[config.mk]
export PLATFORM = asap7
export DESIGN_NAME = mem_arbiter
export DESIGN_NICKNAME = d
export VERILOG_FILES = /design/src/rtl/mem_arbiter.sv
export SDC_FILE = /design/constraint.sdc
export NUM_CORES = 1
export LEC_CHECK = 0
export BUFFER_PORTS_ARGS = -buffer_cell BUFx2_ASAP7_75t_R
export CAP_MARGIN = 40
export CORE_MARGIN = 1
export CORE_UTILIZATION = 36
export CORNER = BC
export DETAILED_ROUTE_END_ITERATION = 10
export GPL_TIMING_DRIVEN = 1
export SLEW_MARGIN = 25
export SYNTH_ARGS = -nofsm -noshare
export SYNTH_HDL_FRONTEND = slang
export SYNTH_SLANG_ARGS = --single-unit
[constraint.sdc]
# times in ps, capacitances in fF
create_clock -name clk -period 710 [get_ports clk]
set_clock_uncertainty 10 [all_clocks]
set_input_delay 142 -clock clk [delete_from_list [all_inputs] [get_ports clk]]
set_output_delay 142 -clock clk [all_outputs]
set_load 2 [all_outputs]
[src/rtl/mem_arbiter.sv]
// mem_arbiter: shares the byte-wide RAM port between IF and MEM, serialising accesses into byte beats.
module mem_arbiter #(
  parameter int ADDR_W = 32
) (
  input  logic              clk,
  input  logic              rst,
  input  logic              rdy,
  input  logic              if_req,
  input  logic [ADDR_W-1:0] if_addr,
  output logic              if_ack,
  output logic [31:0]       if_data,
  input  logic              mem_req,
  input  logic              mem_we,
  input  logic [ADDR_W-1:0] mem_addr,
  input  logic [1:0]        mem_size,
  input  logic [31:0]       mem_wdata,
  output logic              mem_ack,
  output logic [31:0]       mem_rdata,
  input  logic [7:0]        ram_din,
  output logic [7:0]        ram_dout,
  output logic [ADDR_W-1:0] ram_a,
  output logic              ram_wr,
  output logic              if_stall,
  output logic              mem_stall
);
  typedef enum logic [1:0] {IDLE, RD, WR, DONE} state_t;
  state_t state, state_nx;
  logic owner_mem;
  logic [ADDR_W-1:0] base, a_last;
  logic [2:0] n, cnt;
  logic [1:0] rb;
  logic [31:0] wdata, rbuf;
  logic drive;
  always_comb begin
    state_nx = state;
    case (state)
      IDLE: state_nx = mem_req ? (mem_we ? WR : RD) : if_req ? RD : IDLE;
      RD: state_nx = (!owner_mem && !if_req) ? IDLE : (cnt == n) ? DONE : RD;
      WR: state_nx = (cnt == n - 3'd1) ? DONE : WR;
      default: state_nx = IDLE;
    endcase
  end
  // RD's last cycle only captures, so the address bus keeps its previous value there
  assign drive = state == WR || (state == RD && cnt < n);
  assign ram_a = drive ? base + ADDR_W'(cnt) : a_last;
  assign ram_wr = state == WR && rdy;
  assign ram_dout = state == WR ? wdata[{cnt[1:0], 3'b000} +: 8] : 8'h00;
  assign if_ack = state == DONE && !owner_mem;
  assign mem_ack = state == DONE && owner_mem;
  assign if_data = if_ack ? rbuf : 32'h0;
  assign mem_rdata = mem_ack ? rbuf : 32'h0;
  assign if_stall = if_req && !if_ack;
  assign mem_stall = mem_req && !mem_ack;
  assign rb = 2'(cnt - 3'd1);
  always_ff @(posedge clk) begin
    if (rst) begin
      state <= IDLE;
      cnt <= '0;
      n <= '0;
      owner_mem <= 1'b0;
      base <= '0;
      a_last <= '0;
      wdata <= '0;
      rbuf <= '0;
    end else if (rdy) begin
      state <= state_nx;
      a_last <= ram_a;
      if (state == IDLE) begin
        cnt <= '0;
        rbuf <= '0;
        owner_mem <= mem_req;
        base <= mem_req ? mem_addr : if_addr;
        n <= (!mem_req || mem_size[1]) ? 3'd4 : mem_size[0] ? 3'd2 : 3'd1;
        wdata <= mem_wdata;
      end else if (state != DONE) begin
        cnt <= cnt + 3'd1;
        if (state == RD && cnt != 3'd0) rbuf[{rb, 3'b000} +: 8] <= ram_din;
      end
    end
  end
endmodule

==> results of run 1 <==
==> cells in the final DEF (no fill, tap or decap), types with 34 or more instances in the layout <==
master    Yosys  routed
NAND2x1      97      96
NOR2x1       88      88
DFFHQNx1    137     137
OAI22x1      34      34
INVx1        42      41
AND2x2       84      84
BUFx2        64     221
OR2x2        36      36
AO21x1       56      56
OA211x2      98      98
==> critical path: stages (launching register included) <==
cell	delay (ps)
DFFHQNx1	79
INVx1	56
OA211x2	36
AOI211x1	42
OR2x2	70
AND3x1	39
OR2x2	16
BUFx2	15
==> worst max-delay path by stage <==
stage          startpoint         to  slack [ps]
3_3_place_gp       cnt[0]  ram_a[11]         186
2_1_floorplan      cnt[0]  ram_a[22]         307
3_5_place_dp       cnt[0]  ram_a[11]         181
5_1_grt            cnt[0]   ram_a[6]          94
6_report           cnt[0]   ram_a[6]         113
4_1_cts            cnt[0]  ram_a[11]         113
==> sequential cells by signal (all words and copies together), names as in the netlist <==
signal and cells:
n 3, a_last 32, wdata 32, state 2, base 32, rbuf 32, cnt 3, owner_mem 1
==> area by class of cell <==
type / instances / share of cell area (%)
sequential: 137 / 28.9
clock buffer: 24 / 4.01
clock inverter: 8 / 0.697
tap: 132 / 2.79
timing repair buffer: 227 / 12.4
multi-input combinational: 660 / 49.7
inverter: 43 / 1.38
==> power groups by stage <==
stage | registers (mW) | logic (mW) | clock network (mW)
6_report | 0.337 | 0.158 | 0.364
5_1_grt | 0.339 | 0.167 | 0.377
4_1_cts | 0.337 | 0.158 | 0.367
3_5_place_dp | 0.346 | 0.158 | 0
3_3_place_gp | 0.346 | 0.157 | 0
2_1_floorplan | 0.340 | 0.135 | 0
==> layer usage <==
layer,vias up,global-route usage (%),share of wire [%]
M7,-,0,0
M1,3499,-,-
M3,460,14.1,41
M4,128,2.44,7.7
M2,4703,21.6,46
M5,0,3.26,5.1
M6,0,0,0
==> cell families after synthesis <==
family                     count (synthesis)
AOI/OAI and AO/OA                        272
xor gates and xnor gates                  24
adders and majority gates                  3
buffers and inverters                    121
DFF                                      137
and+or+nand+nor                          361
==> synthesized netlist by cell type <==
library cell  number
BUFx12f            3
OR3x4              4
NAND2x1           97
AO22x1             1
AOI221x1           6
AO221x1            1
OR3x1             18
XNOR2x2            4
OA211x2           98
INVx1             42
AOI21x1           10
OAI21x1           20
AND4x1             2
AO21x1            56
BUFx2             64
AO22x2             2
OR5x1              6
FAx1               1
OR4x1             14
AOI211x1           1
BUFx4f             1
MAJx2              2
AND2x2            84
NOR2x1            88
AO21x2             2
AO221x2            1
NAND3x1            1
OAI22x1           34
BUFx3              4
XNOR2x1            2
OA21x2            30
AND3x1             9
OA31x2             2
AO32x1             4
AND2x4             1
OR3x2              1
DFFHQNx1         137
OR2x2             36
AO31x2             3
INVx2              1
OA222x2            1
BUFx6f             6
XOR2x2            18
==> summary.md, run 1 <==
| Metric | Value |
|---|---|
| Critical Path Start Type | register |
| CTS tree | done |
| Routed length per instance | 2.28 um |
| DRT iter0 DRCs | between 200 and 300 |
| Area leader, netlist | DFFHQNx1 |
| Design Area, Final | 138 sq um |
| Pre-Repair DR Iteration Count | 3 |
| Largest cells by area after synthesis | DFFHQNx1 34%, OA211x2 9.7%, NAND2x1 7.2%, NOR2x1 6.6%, AND2x2 6.3% |
| Area growth syn-to-layout | 17.8% |
| Pins Over Slew Limit | 0 |
| Largest net degree at the start of global routing | about 120 |
| Final Power | 859 uW |
| Post-DP HPWL | 2070 um |
| Core ar. | roughly 320 sq um |
| Normalized max-slew margin | between 40% and 50% |
| Maxcap violations | 0 |
| N_diodes | 0 |
| R2r endpoint | a_last[6] |
| Seq/Total Area, Yosys | about a third |
| Pre-CTS setup slack | 181 ps |
| Placed cell area | 131 sq um |
| Vias in the first global route | 8,140 |
| Largest family of logic cells by synthesized area | simple AND/OR/NAND/NOR gates |
| Minimum hold slack | ~37 ps |
| GRT Residual Overflow | 0 |
| Flops & latches, synth | 137 |
| Total CTS buffers | 17 |
| Hold Startpoint | a_last[4] |
| Switching pwr | 231 uW |
| Pint | 628 uW |
| Total power per unit cell area | just over 6000 mW/mm^2 |
| Slew @ Worst Pin | 176 ps |
| GPL Wtd Cong | 0.550 |
| Num rows | 66 |
| Setup CP Type | reg -> out |
| Total Wirelength | 2800 um |
| WHS Endpoint | a_last[4] |
| Die Y | ~20 um |
| Worst EP required | 558 ps |
| Post-synthesis compound-gate area fraction | 27.3% |
| Worst-case reg-to-reg path depth | 6 |
| Final hold vios | 0 |
| Sequential Power Share | 39.3% |
| Finish-stage setup viols | 0 |
| Cells after Synth | 918 |
| Multi-input logic area | 68.7 sq um |
| Hold path cells | 1 |
| Share of post-route cells with drive strength above 1 | 50.2% |
| Yosys warnings | 1 |
| F_max | 1670 MHz |
| M2 WL | 1280 um |
| Vias per cell | 7.14 |
| Fillers | 1,691 |
| Simple-gate share of the synthesized area | 27.6% |
| R2r startpoint | cnt[0] |
| Adder-cell area share of the yosys netlist | 0.398% |
| M4 Routed Length | 215 um |
| Layout Nets | 1,199 |
| H-tree depth | 4 |
| Worst Setup End Kind | primary output |
| Port Buffers | 220 |
| Global-route wire length before repair | about 4300 um |
| Mean cell area of the mapped netlist | 0.128 sq um |
| Die width | 20.0 um |
| Clock Pin Slew Worst Setup and Hold Paths | 12 ps |
| P_leak | 88.5 nW |
| Final period util | 84.1% |
| Mapped Nets | slightly above 1k |
| Reg area | 39.9 sq um |
| Ports | 221 |
| VDD IR max | around 1.8 mV |
| CTS Sinks | 137 |
| Worst hold-check path type | reg -> reg |
| Synth top area share | 34.1% |
| Worst-skew pair later-pin latency | between 60 and 70 ps |
| Syn Std Cell Area | 117 sq um |
| M3 routed WL | 1160 um |
| Overall Global Routing Usage | 8.38% |
| R2r setup slk | approximately 320 ps |
| RSZ-0062 raised after global routing | no |
| Total Die Area | approximately 400 sq um |
| Post-Layout Cell Count | about 1.2k |
| DR vias | 8,790 |
| Clock Path Buffers | 2 |
| Yosys cell types | between 40 and 50 |
| Setup TNS | 0 ps |
| Clk root buf | BUFx4 |
| Starting Density | 36.6% |
| Arrival time at the worst endpoint | 445 ps |
| Logic pwr share | 18.4% |
| Worst-path fanout max | 42 |
| Post-CTS Setup Bufs | 0 |
| Xor and xnor area share after synthesis | under 10% |
| # DRC | 0 |
| Sw Ratio | between 20% and 30% |
| Final min period | 597 ps |
| Post-CTS sizing | 0 |
| Cts-stage hold buffer count | 0 |
| Setup ws final | 113 ps |
| Inst Count DP | about 1.2k |
| Outcome | complete, no violations |
| Clock Power Share | 42.3% |
| Antenna-violating nets left | 0 |
| Fin util | 43.1% |
Note: power is estimated with default switching activity, not from simulation.
==> run 2: changes to the inputs <==
==> constraint.sdc (replaced) <==
# times in ps, capacitances in fF
create_clock -name clk -period 590 [get_ports clk]
set_clock_uncertainty 10 [all_clocks]
set_input_delay 118 -clock clk [delete_from_list [all_inputs] [get_ports clk]]
set_output_delay 118 -clock clk [all_outputs]
set_load 2 [all_outputs]
==> summary.md, run 2 (same netlist as run 1, synthesis figures left out) <==
| Metric | Value |
|---|---|
| Pre-CTS setup slack | 133 ps (-48.1 ps) |
| Global-route wire length before repair | 4330 um (-0.12%) |
| GRT Residual Overflow | 0 (unchanged) |
| Clk root buf | BUFx4 |
| RSZ-0062 raised after global routing | no |
| Most common cell after layout, fill and taps aside | BUFx2 |
| Crit path cell chain | INVx1 -> NAND2x1 -> AOI211x1 -> OR2x2 -> AND3x1 -> OR2x2 -> BUFx2 |
| Worst Setup End Kind | primary output |
| Worst EP required | 462 ps (-96 ps) |
| Post-CTS sizing | 0 (unchanged) |
| Num rows | 66 (unchanged) |
| Starting Density | 36.6% (unchanged) |
| CP startpoint | state[0] |
| Multi-input logic area | 68.7 sq um (about the same) |
| Core ar. | 320 sq um (unchanged) |
| Setup ws final | 75.1 ps (-37.5 ps) |
| Worst-path fanout max | 42 (unchanged) |
| N_diodes | 0 (unchanged) |
| Most frequent cells in the layout | 221 x BUFx2, 137 x DFFHQNx1, 98 x OA211x2, 96 x NAND2x1, 88 x NOR2x1 |
| Worst-case reg-to-reg path depth | 6 (unchanged) |
| F_max | 1940 MHz |
| Post-CTS Setup Bufs | 0 (unchanged) |
| Reg area | 39.9 sq um (unchanged) |
| H-tree depth | 4 (unchanged) |
| Layout Nets | 1,203 (+0.33%) |
| Total Die Area | 402 sq um (unchanged) |
| Final period util | 87.3% |
| Pins Over Slew Limit | 0 (unchanged) |
| Routed length per instance | 2.28 um (+0.39%) |
| Setup CP Type | reg -> out |
| Vias per cell | 7.17 (+0.36%) |
| Antenna-violating nets left | 0 (unchanged) |
| Total Wirelength | 2820 um (+0.71%) |
| Overall Global Routing Usage | 8.39% (about the same) |
| R2r startpoint | state[0] |
| Die Y | 20.0 um (unchanged) |
| Clock Path Buffers | 2 (unchanged) |
| Area growth syn-to-layout | 18.9% |
| Pre-Repair DR Iteration Count | 6 (+3) |
| Total power per unit cell area | 7570 mW/mm^2 (+22%) |
| Normalized max-slew margin | 43.5% (-1.6 points) |
| Total CTS buffers | 17 (unchanged) |
| Arrival time at the worst endpoint | 387 ps (-58 ps) |
| Share of post-route cells with drive strength above 1 | 50.3% (+0.090 points) |
| Clock Pin Slew Worst Setup and Hold Paths | 13 ps (about the same) |
| Final hold vios | 0 (unchanged) |
| Largest net degree at the start of global routing | 52 (-56%) |
| Final Power | 1.05 mW (+23%) |
| CP dominant cell by count | OR2x2 |
| CP max-delay cell | OR2x2 |
| Port Buffers | 220 (unchanged) |
| Die width | 20.0 um (unchanged) |
| GPL Wtd Cong | 0.553 (+0.62%) |
| CTS Sinks | 137 (unchanged) |
| Setup TNS | 0 ps (unchanged) |
| Cts-stage hold buffer count | 0 (unchanged) |
| DRT iter0 DRCs | 229 (-13%) |
| Fillers | 1,641 (-3.0%) |
| Final min period | 515 ps |
| VDD IR max | 2.71 mV (+55%) |
| Worst hold-check path type | reg -> reg |
| Maxcap violations | 0 (unchanged) |
| DR vias | 8,850 (+0.68%) |
| R2r endpoint | a_last[6] |
| Post-DP HPWL | 2080 um (+0.72%) |
| Vias in the first global route | 7,963 (-2.2%) |
| Ports | 221 (unchanged) |
| Worst-skew pair later-pin latency | 61 ps (about the same) |
| # DRC | 0 (unchanged) |
| Worst setup endpoint | ram_a[6] |
| Outcome | complete, no violations |
| Slowest stage delay, CP | 78 ps (about the same) |
| Slew @ Worst Pin | 181 ps (+5.00 ps) |
| Critical Path Start Type | register |
| CTS tree | done |
| P_leak | 89.4 nW (+1.1%) |
| R2r setup slk | 256 ps (-61 ps) |
| Finish-stage setup viols | 0 (unchanged) |
run 2: final cells by class:
| class | count | share of cell area (%) |
|---|---|---|
| clock buffers | 23 | 4.04 |
| well taps | 132 | 2.76 |
| flip-flops and latches | 137 | 28.7 |
| inverters | 43 | 1.37 |
| multi-input cells | 660 | 49.3 |
| clock inverters | 9 | 1.29 |
| repair buffers | 231 | 12.6 |
run 2: worst min path at each step:
stage / start / cells past startpoint / to / slack, ps
floorplan: a_last[4] / 1 / a_last[4] / 34
global placement: a_last[8] / 1 / a_last[8] / 36
detailed placement: a_last[5] / 1 / a_last[5] / 36
CTS: a_last[8] / 1 / a_last[8] / 37
global route: a_last[7] / 1 / a_last[7] / 38
finish: a_last[8] / 1 / a_last[8] / 36
run 2: power breakdown:
part | total [mW] | leakage [nW] | internal, mW | switching (mW)
Sequential | 0.405 | 22.3 | 0.380 | 0.0256
Clock | 0.459 | 6.31 | 0.287 | 0.172
Combinational | 0.191 | 60.8 | 0.0990 | 0.0919
Total | 1.05 | 89.4 | 0.766 | 0.289
run 2: metrics by stage:
| stage | area [sq um] | utilization [%] | cells | hold slack, ps |
|---|---|---|---|---|
| 5_1_grt | 139 | 43.5 | 1235 | 38.4 |
| 6_report | 139 | 43.5 | 1235 | 36.2 |
| 4_1_cts | 139 | 43.4 | 1234 | 36.7 |
| 3_5_place_dp | 132 | 41.1 | 1202 | 36.0 |
| 2_1_floorplan | 117 | - | 918 | 34.2 |
| 3_3_place_gp | 131 | 40.9 | 1200 | 36.1 |
run 2: per-layer routing:
| metal | GRT usage [%] | routed length (um) |
|---|---|---|
| M2 | 21.8 | 1300 |
| M5 | 3.03 | 129 |
| M6 | 0 | 0 |
| M7 | 0 | 0 |
| M4 | 2.41 | 224 |
| M3 | 14.2 | 1170 |
run 2: worst max-delay path, delay by kind of cell, from the launching register on:
| family | cells | cell delay (ps) |
|---|---|---|
| simple gates | 4 | 151 |
| flops | 1 | 68 |
| buf+inv | 2 | 48 |
| compound gates | 1 | 46 |
==> run 3: changes to the inputs <==
--- a/config.mk
+++ b/config.mk
@@ -7,7 +7,7 @@
 export LEC_CHECK = 0
 export BUFFER_PORTS_ARGS = -buffer_cell BUFx2_ASAP7_75t_R
 export CAP_MARGIN = 40
-export CORE_MARGIN = 1
+export CORE_MARGIN = 1.5
 export CORE_UTILIZATION = 36
 export CORNER = BC
 export DETAILED_ROUTE_END_ITERATION = 10
==> summary.md, run 3 (same netlist as run 1, synthesis figures left out) <==
| Metric | Value |
|---|---|
| Setup CP Type | reg -> out |
| Routed length per instance | 2.40 um (+5.2%) |
| M4 Routed Length | 260 um (+16%) |
| Total Die Area | 443 sq um (+10%) |
| Final hold vios | 0 (unchanged) |
| Total Wirelength | 2970 um (+5.2%) |
| GRT Residual Overflow | 0 (unchanged) |
| Slowest stage delay, CP | 79 ps (about the same) |
| Critical Path Start Type | register |
| Clock Path Buffers | 2 (unchanged) |
| Final period util | 88.8% (+1.5 points) |
| CTS Sinks | 137 (unchanged) |
| Vias in the first global route | 8,095 (+1.7%) |
| GPL Wtd Cong | 0.572 (+3.4%) |
| # DRC | 0 (unchanged) |
| Most frequent cells in the layout | 222 x BUFx2, 137 x DFFHQNx1, 98 x OA211x2, 96 x NAND2x1, 88 x NOR2x1 |
| Post-CTS sizing | 0 (unchanged) |
| DRT iter0 DRCs | 201 (-12%) |
| H-tree depth | 4 (unchanged) |
| M2 WL | 1330 um (+2.1%) |
| Hold path cells | 1 (unchanged) |
| CP max-delay cell | OR2x2 |
| Antenna-violating nets left | 0 (unchanged) |
| M3 Use GR | 13.7% (-0.43 points) |
| M3 routed WL | 1240 um (+6.0%) |
| Worst hold-check path type | reg -> reg |
| Die width | 21.0 um (+5.0%) |
| Core ar. | 320 sq um (unchanged) |
| Outcome | complete, no violations |
| Placed cell area | 131 sq um (-0.27%) |
| Ports | 221 (unchanged) |
| F_max | 1910 MHz (-1.7%) |
| Clock Pin Slew Worst Setup and Hold Paths | 12 ps (about the same) |
| Pins Over Slew Limit | 0 (unchanged) |
| M2 GRT Util | 19.8% (-1.9 points) |
| Multi-input logic area | 68.7 sq um (unchanged) |
| CP delay by family, top | simple AND/OR/NAND/NOR gates |
| Worst-case reg-to-reg path depth | 7 (+1) |
| Clk root buf | BUFx4 |
| Cts-stage hold buffer count | 0 (unchanged) |
| Crit path cell chain | BUFx3 -> INVx1 -> OA211x2 -> AOI211x1 -> OR2x2 -> AND3x1 -> OR2x2 -> BUFx2 |
| Fin util | 43.1% (-0.41 points) |
| Worst setup endpoint | ram_a[6] |
| Arrival time at the worst endpoint | 396 ps (+9 ps) |
| R2r setup slk | 247 ps (-9 ps) |
| Final Power | 1.03 mW (-2.1%) |
| Total power per unit cell area | 7480 mW/mm^2 (-1.1%) |
| Most common cell after layout, fill and taps aside | BUFx2 |
| Vias per cell | 7.18 (+0.18%) |
| Fillers | 1,745 (+6.3%) |
| WP depth | 8 (+1) |
| Post-CTS Setup Bufs | 0 (unchanged) |
| Crit path buf inv count | 3 (+1) |
| M4 Use GR | 3.05% (+0.63 points) |
| Worst EP required | 462 ps (about the same) |
| Layout Nets | 1,203 (unchanged) |
| DR vias | 8,866 (+0.18%) |
| Global-route wire length before repair | 4430 um (+2.3%) |
| Design Area, Final | 138 sq um (-0.95%) |
| Maxcap violations | 0 (unchanged) |
| Starting Density | 36.6% (unchanged) |
| Die Y | 21.0 um (+5.0%) |
| Area growth syn-to-layout | 17.7% |
| Post-DP HPWL | 2250 um (+8.0%) |
| RSZ-0062 raised after global routing | no |
| Worst-skew pair later-pin latency | 64 ps (+3 ps) |
| CP dominant cell by count | OR2x2 |
| Gr busiest metal | M2 |
| Num rows | 66 (unchanged) |
| Worst Setup End Kind | primary output |
| Pre-Repair DR Iteration Count | 4 (-2) |
| CP startpoint | cnt[0] |
| Overall Global Routing Usage | 7.98% (-0.40 points) |
| R2r endpoint | a_last[6] |
| Setup TNS | 0 ps (unchanged) |
| Worst-path fanout max | 42 (unchanged) |
| Slew @ Worst Pin | 173 ps (-7.71 ps) |
| Total CTS buffers | 17 (unchanged) |
| Reg area | 39.9 sq um (unchanged) |
| Finish-stage setup viols | 0 (unchanged) |
| VDD IR max | 2.46 mV (-9.4%) |
| Largest net degree at the start of global routing | 67 (+29%) |
| Share of post-route cells with drive strength above 1 | 50.3% (unchanged) |
| P_leak | 88.5 nW (-1.0%) |
| N_diodes | 0 (unchanged) |
| Final min period | 524 ps (+9.08 ps) |
| Port Buffers | 220 (unchanged) |
| CTS tree | done |
| R2r startpoint | cnt[0] |
| Normalized max-slew margin | 45.9% (+2.4 points) |
[run 3: changes by cell type in the layout (fill, tap and decap cells not counted), moves of 2 or more]
cell / change
BUFx12: +3
BUFx24: -2
CKINVDCx5p33: -3
INVx6: -2
[run 3: worst min path at each step]
stage / from / end / slack, ps
floorplan: a_last[4] / a_last[4] / 34
detailed placement: a_last[15] / a_last[15] / 36
CTS: a_last[15] / a_last[15] / 37
global placement: a_last[8] / a_last[8] / 36
global route: a_last[15] / a_last[15] / 38
finish: a_last[5] / a_last[5] / 37
[run 3: per-stage QoR]
step,worst slack (ps),hold slack [ps],instances
global route,45.1,37.8,1235
finish,66.0,36.7,1235
CTS,50.3,36.7,1233
global placement,124,35.8,1200
floorplan,211,34.2,918
detailed placement,120,35.6,1201
[run 3: layout make-up]
class | count | area share, %
multi-input combinational | 660 | 49.8
sequential | 137 | 28.9
timing repair buffer | 231 | 12.6
clock buffer | 27 | 4.26
tap | 132 | 2.79
inverter | 43 | 1.38
clock inverter | 5 | 0.306
[run 3: power by group]
part / total, mW / switching (mW) / internal [mW]
sequential: 0.405 / 0.0246 / 0.380
combinational: 0.191 / 0.0933 / 0.0981
clock: 0.437 / 0.150 / 0.286
total: 1.03 / 0.268 / 0.764
[run 3: routing by layer]
| metal | part of all wire [%] | vias up |
|---|---|---|
| M1 | - | 3508 |
| M2 | 45 | 4700 |
| M3 | 42 | 524 |
| M4 | 8.8 | 134 |
| M5 | 4.9 | 0 |
| M6 | 0 | 0 |
| M7 | 0 | - |
[run 3: worst register-to-register path, stage by stage, from the launching register on]
cell      delay [ps]
DFFHQNx1          36
BUFx3             25
INVx1             42
OA211x2           35
AOI211x1          41
OR2x2             80
AND3x1            41
OA31x2            21
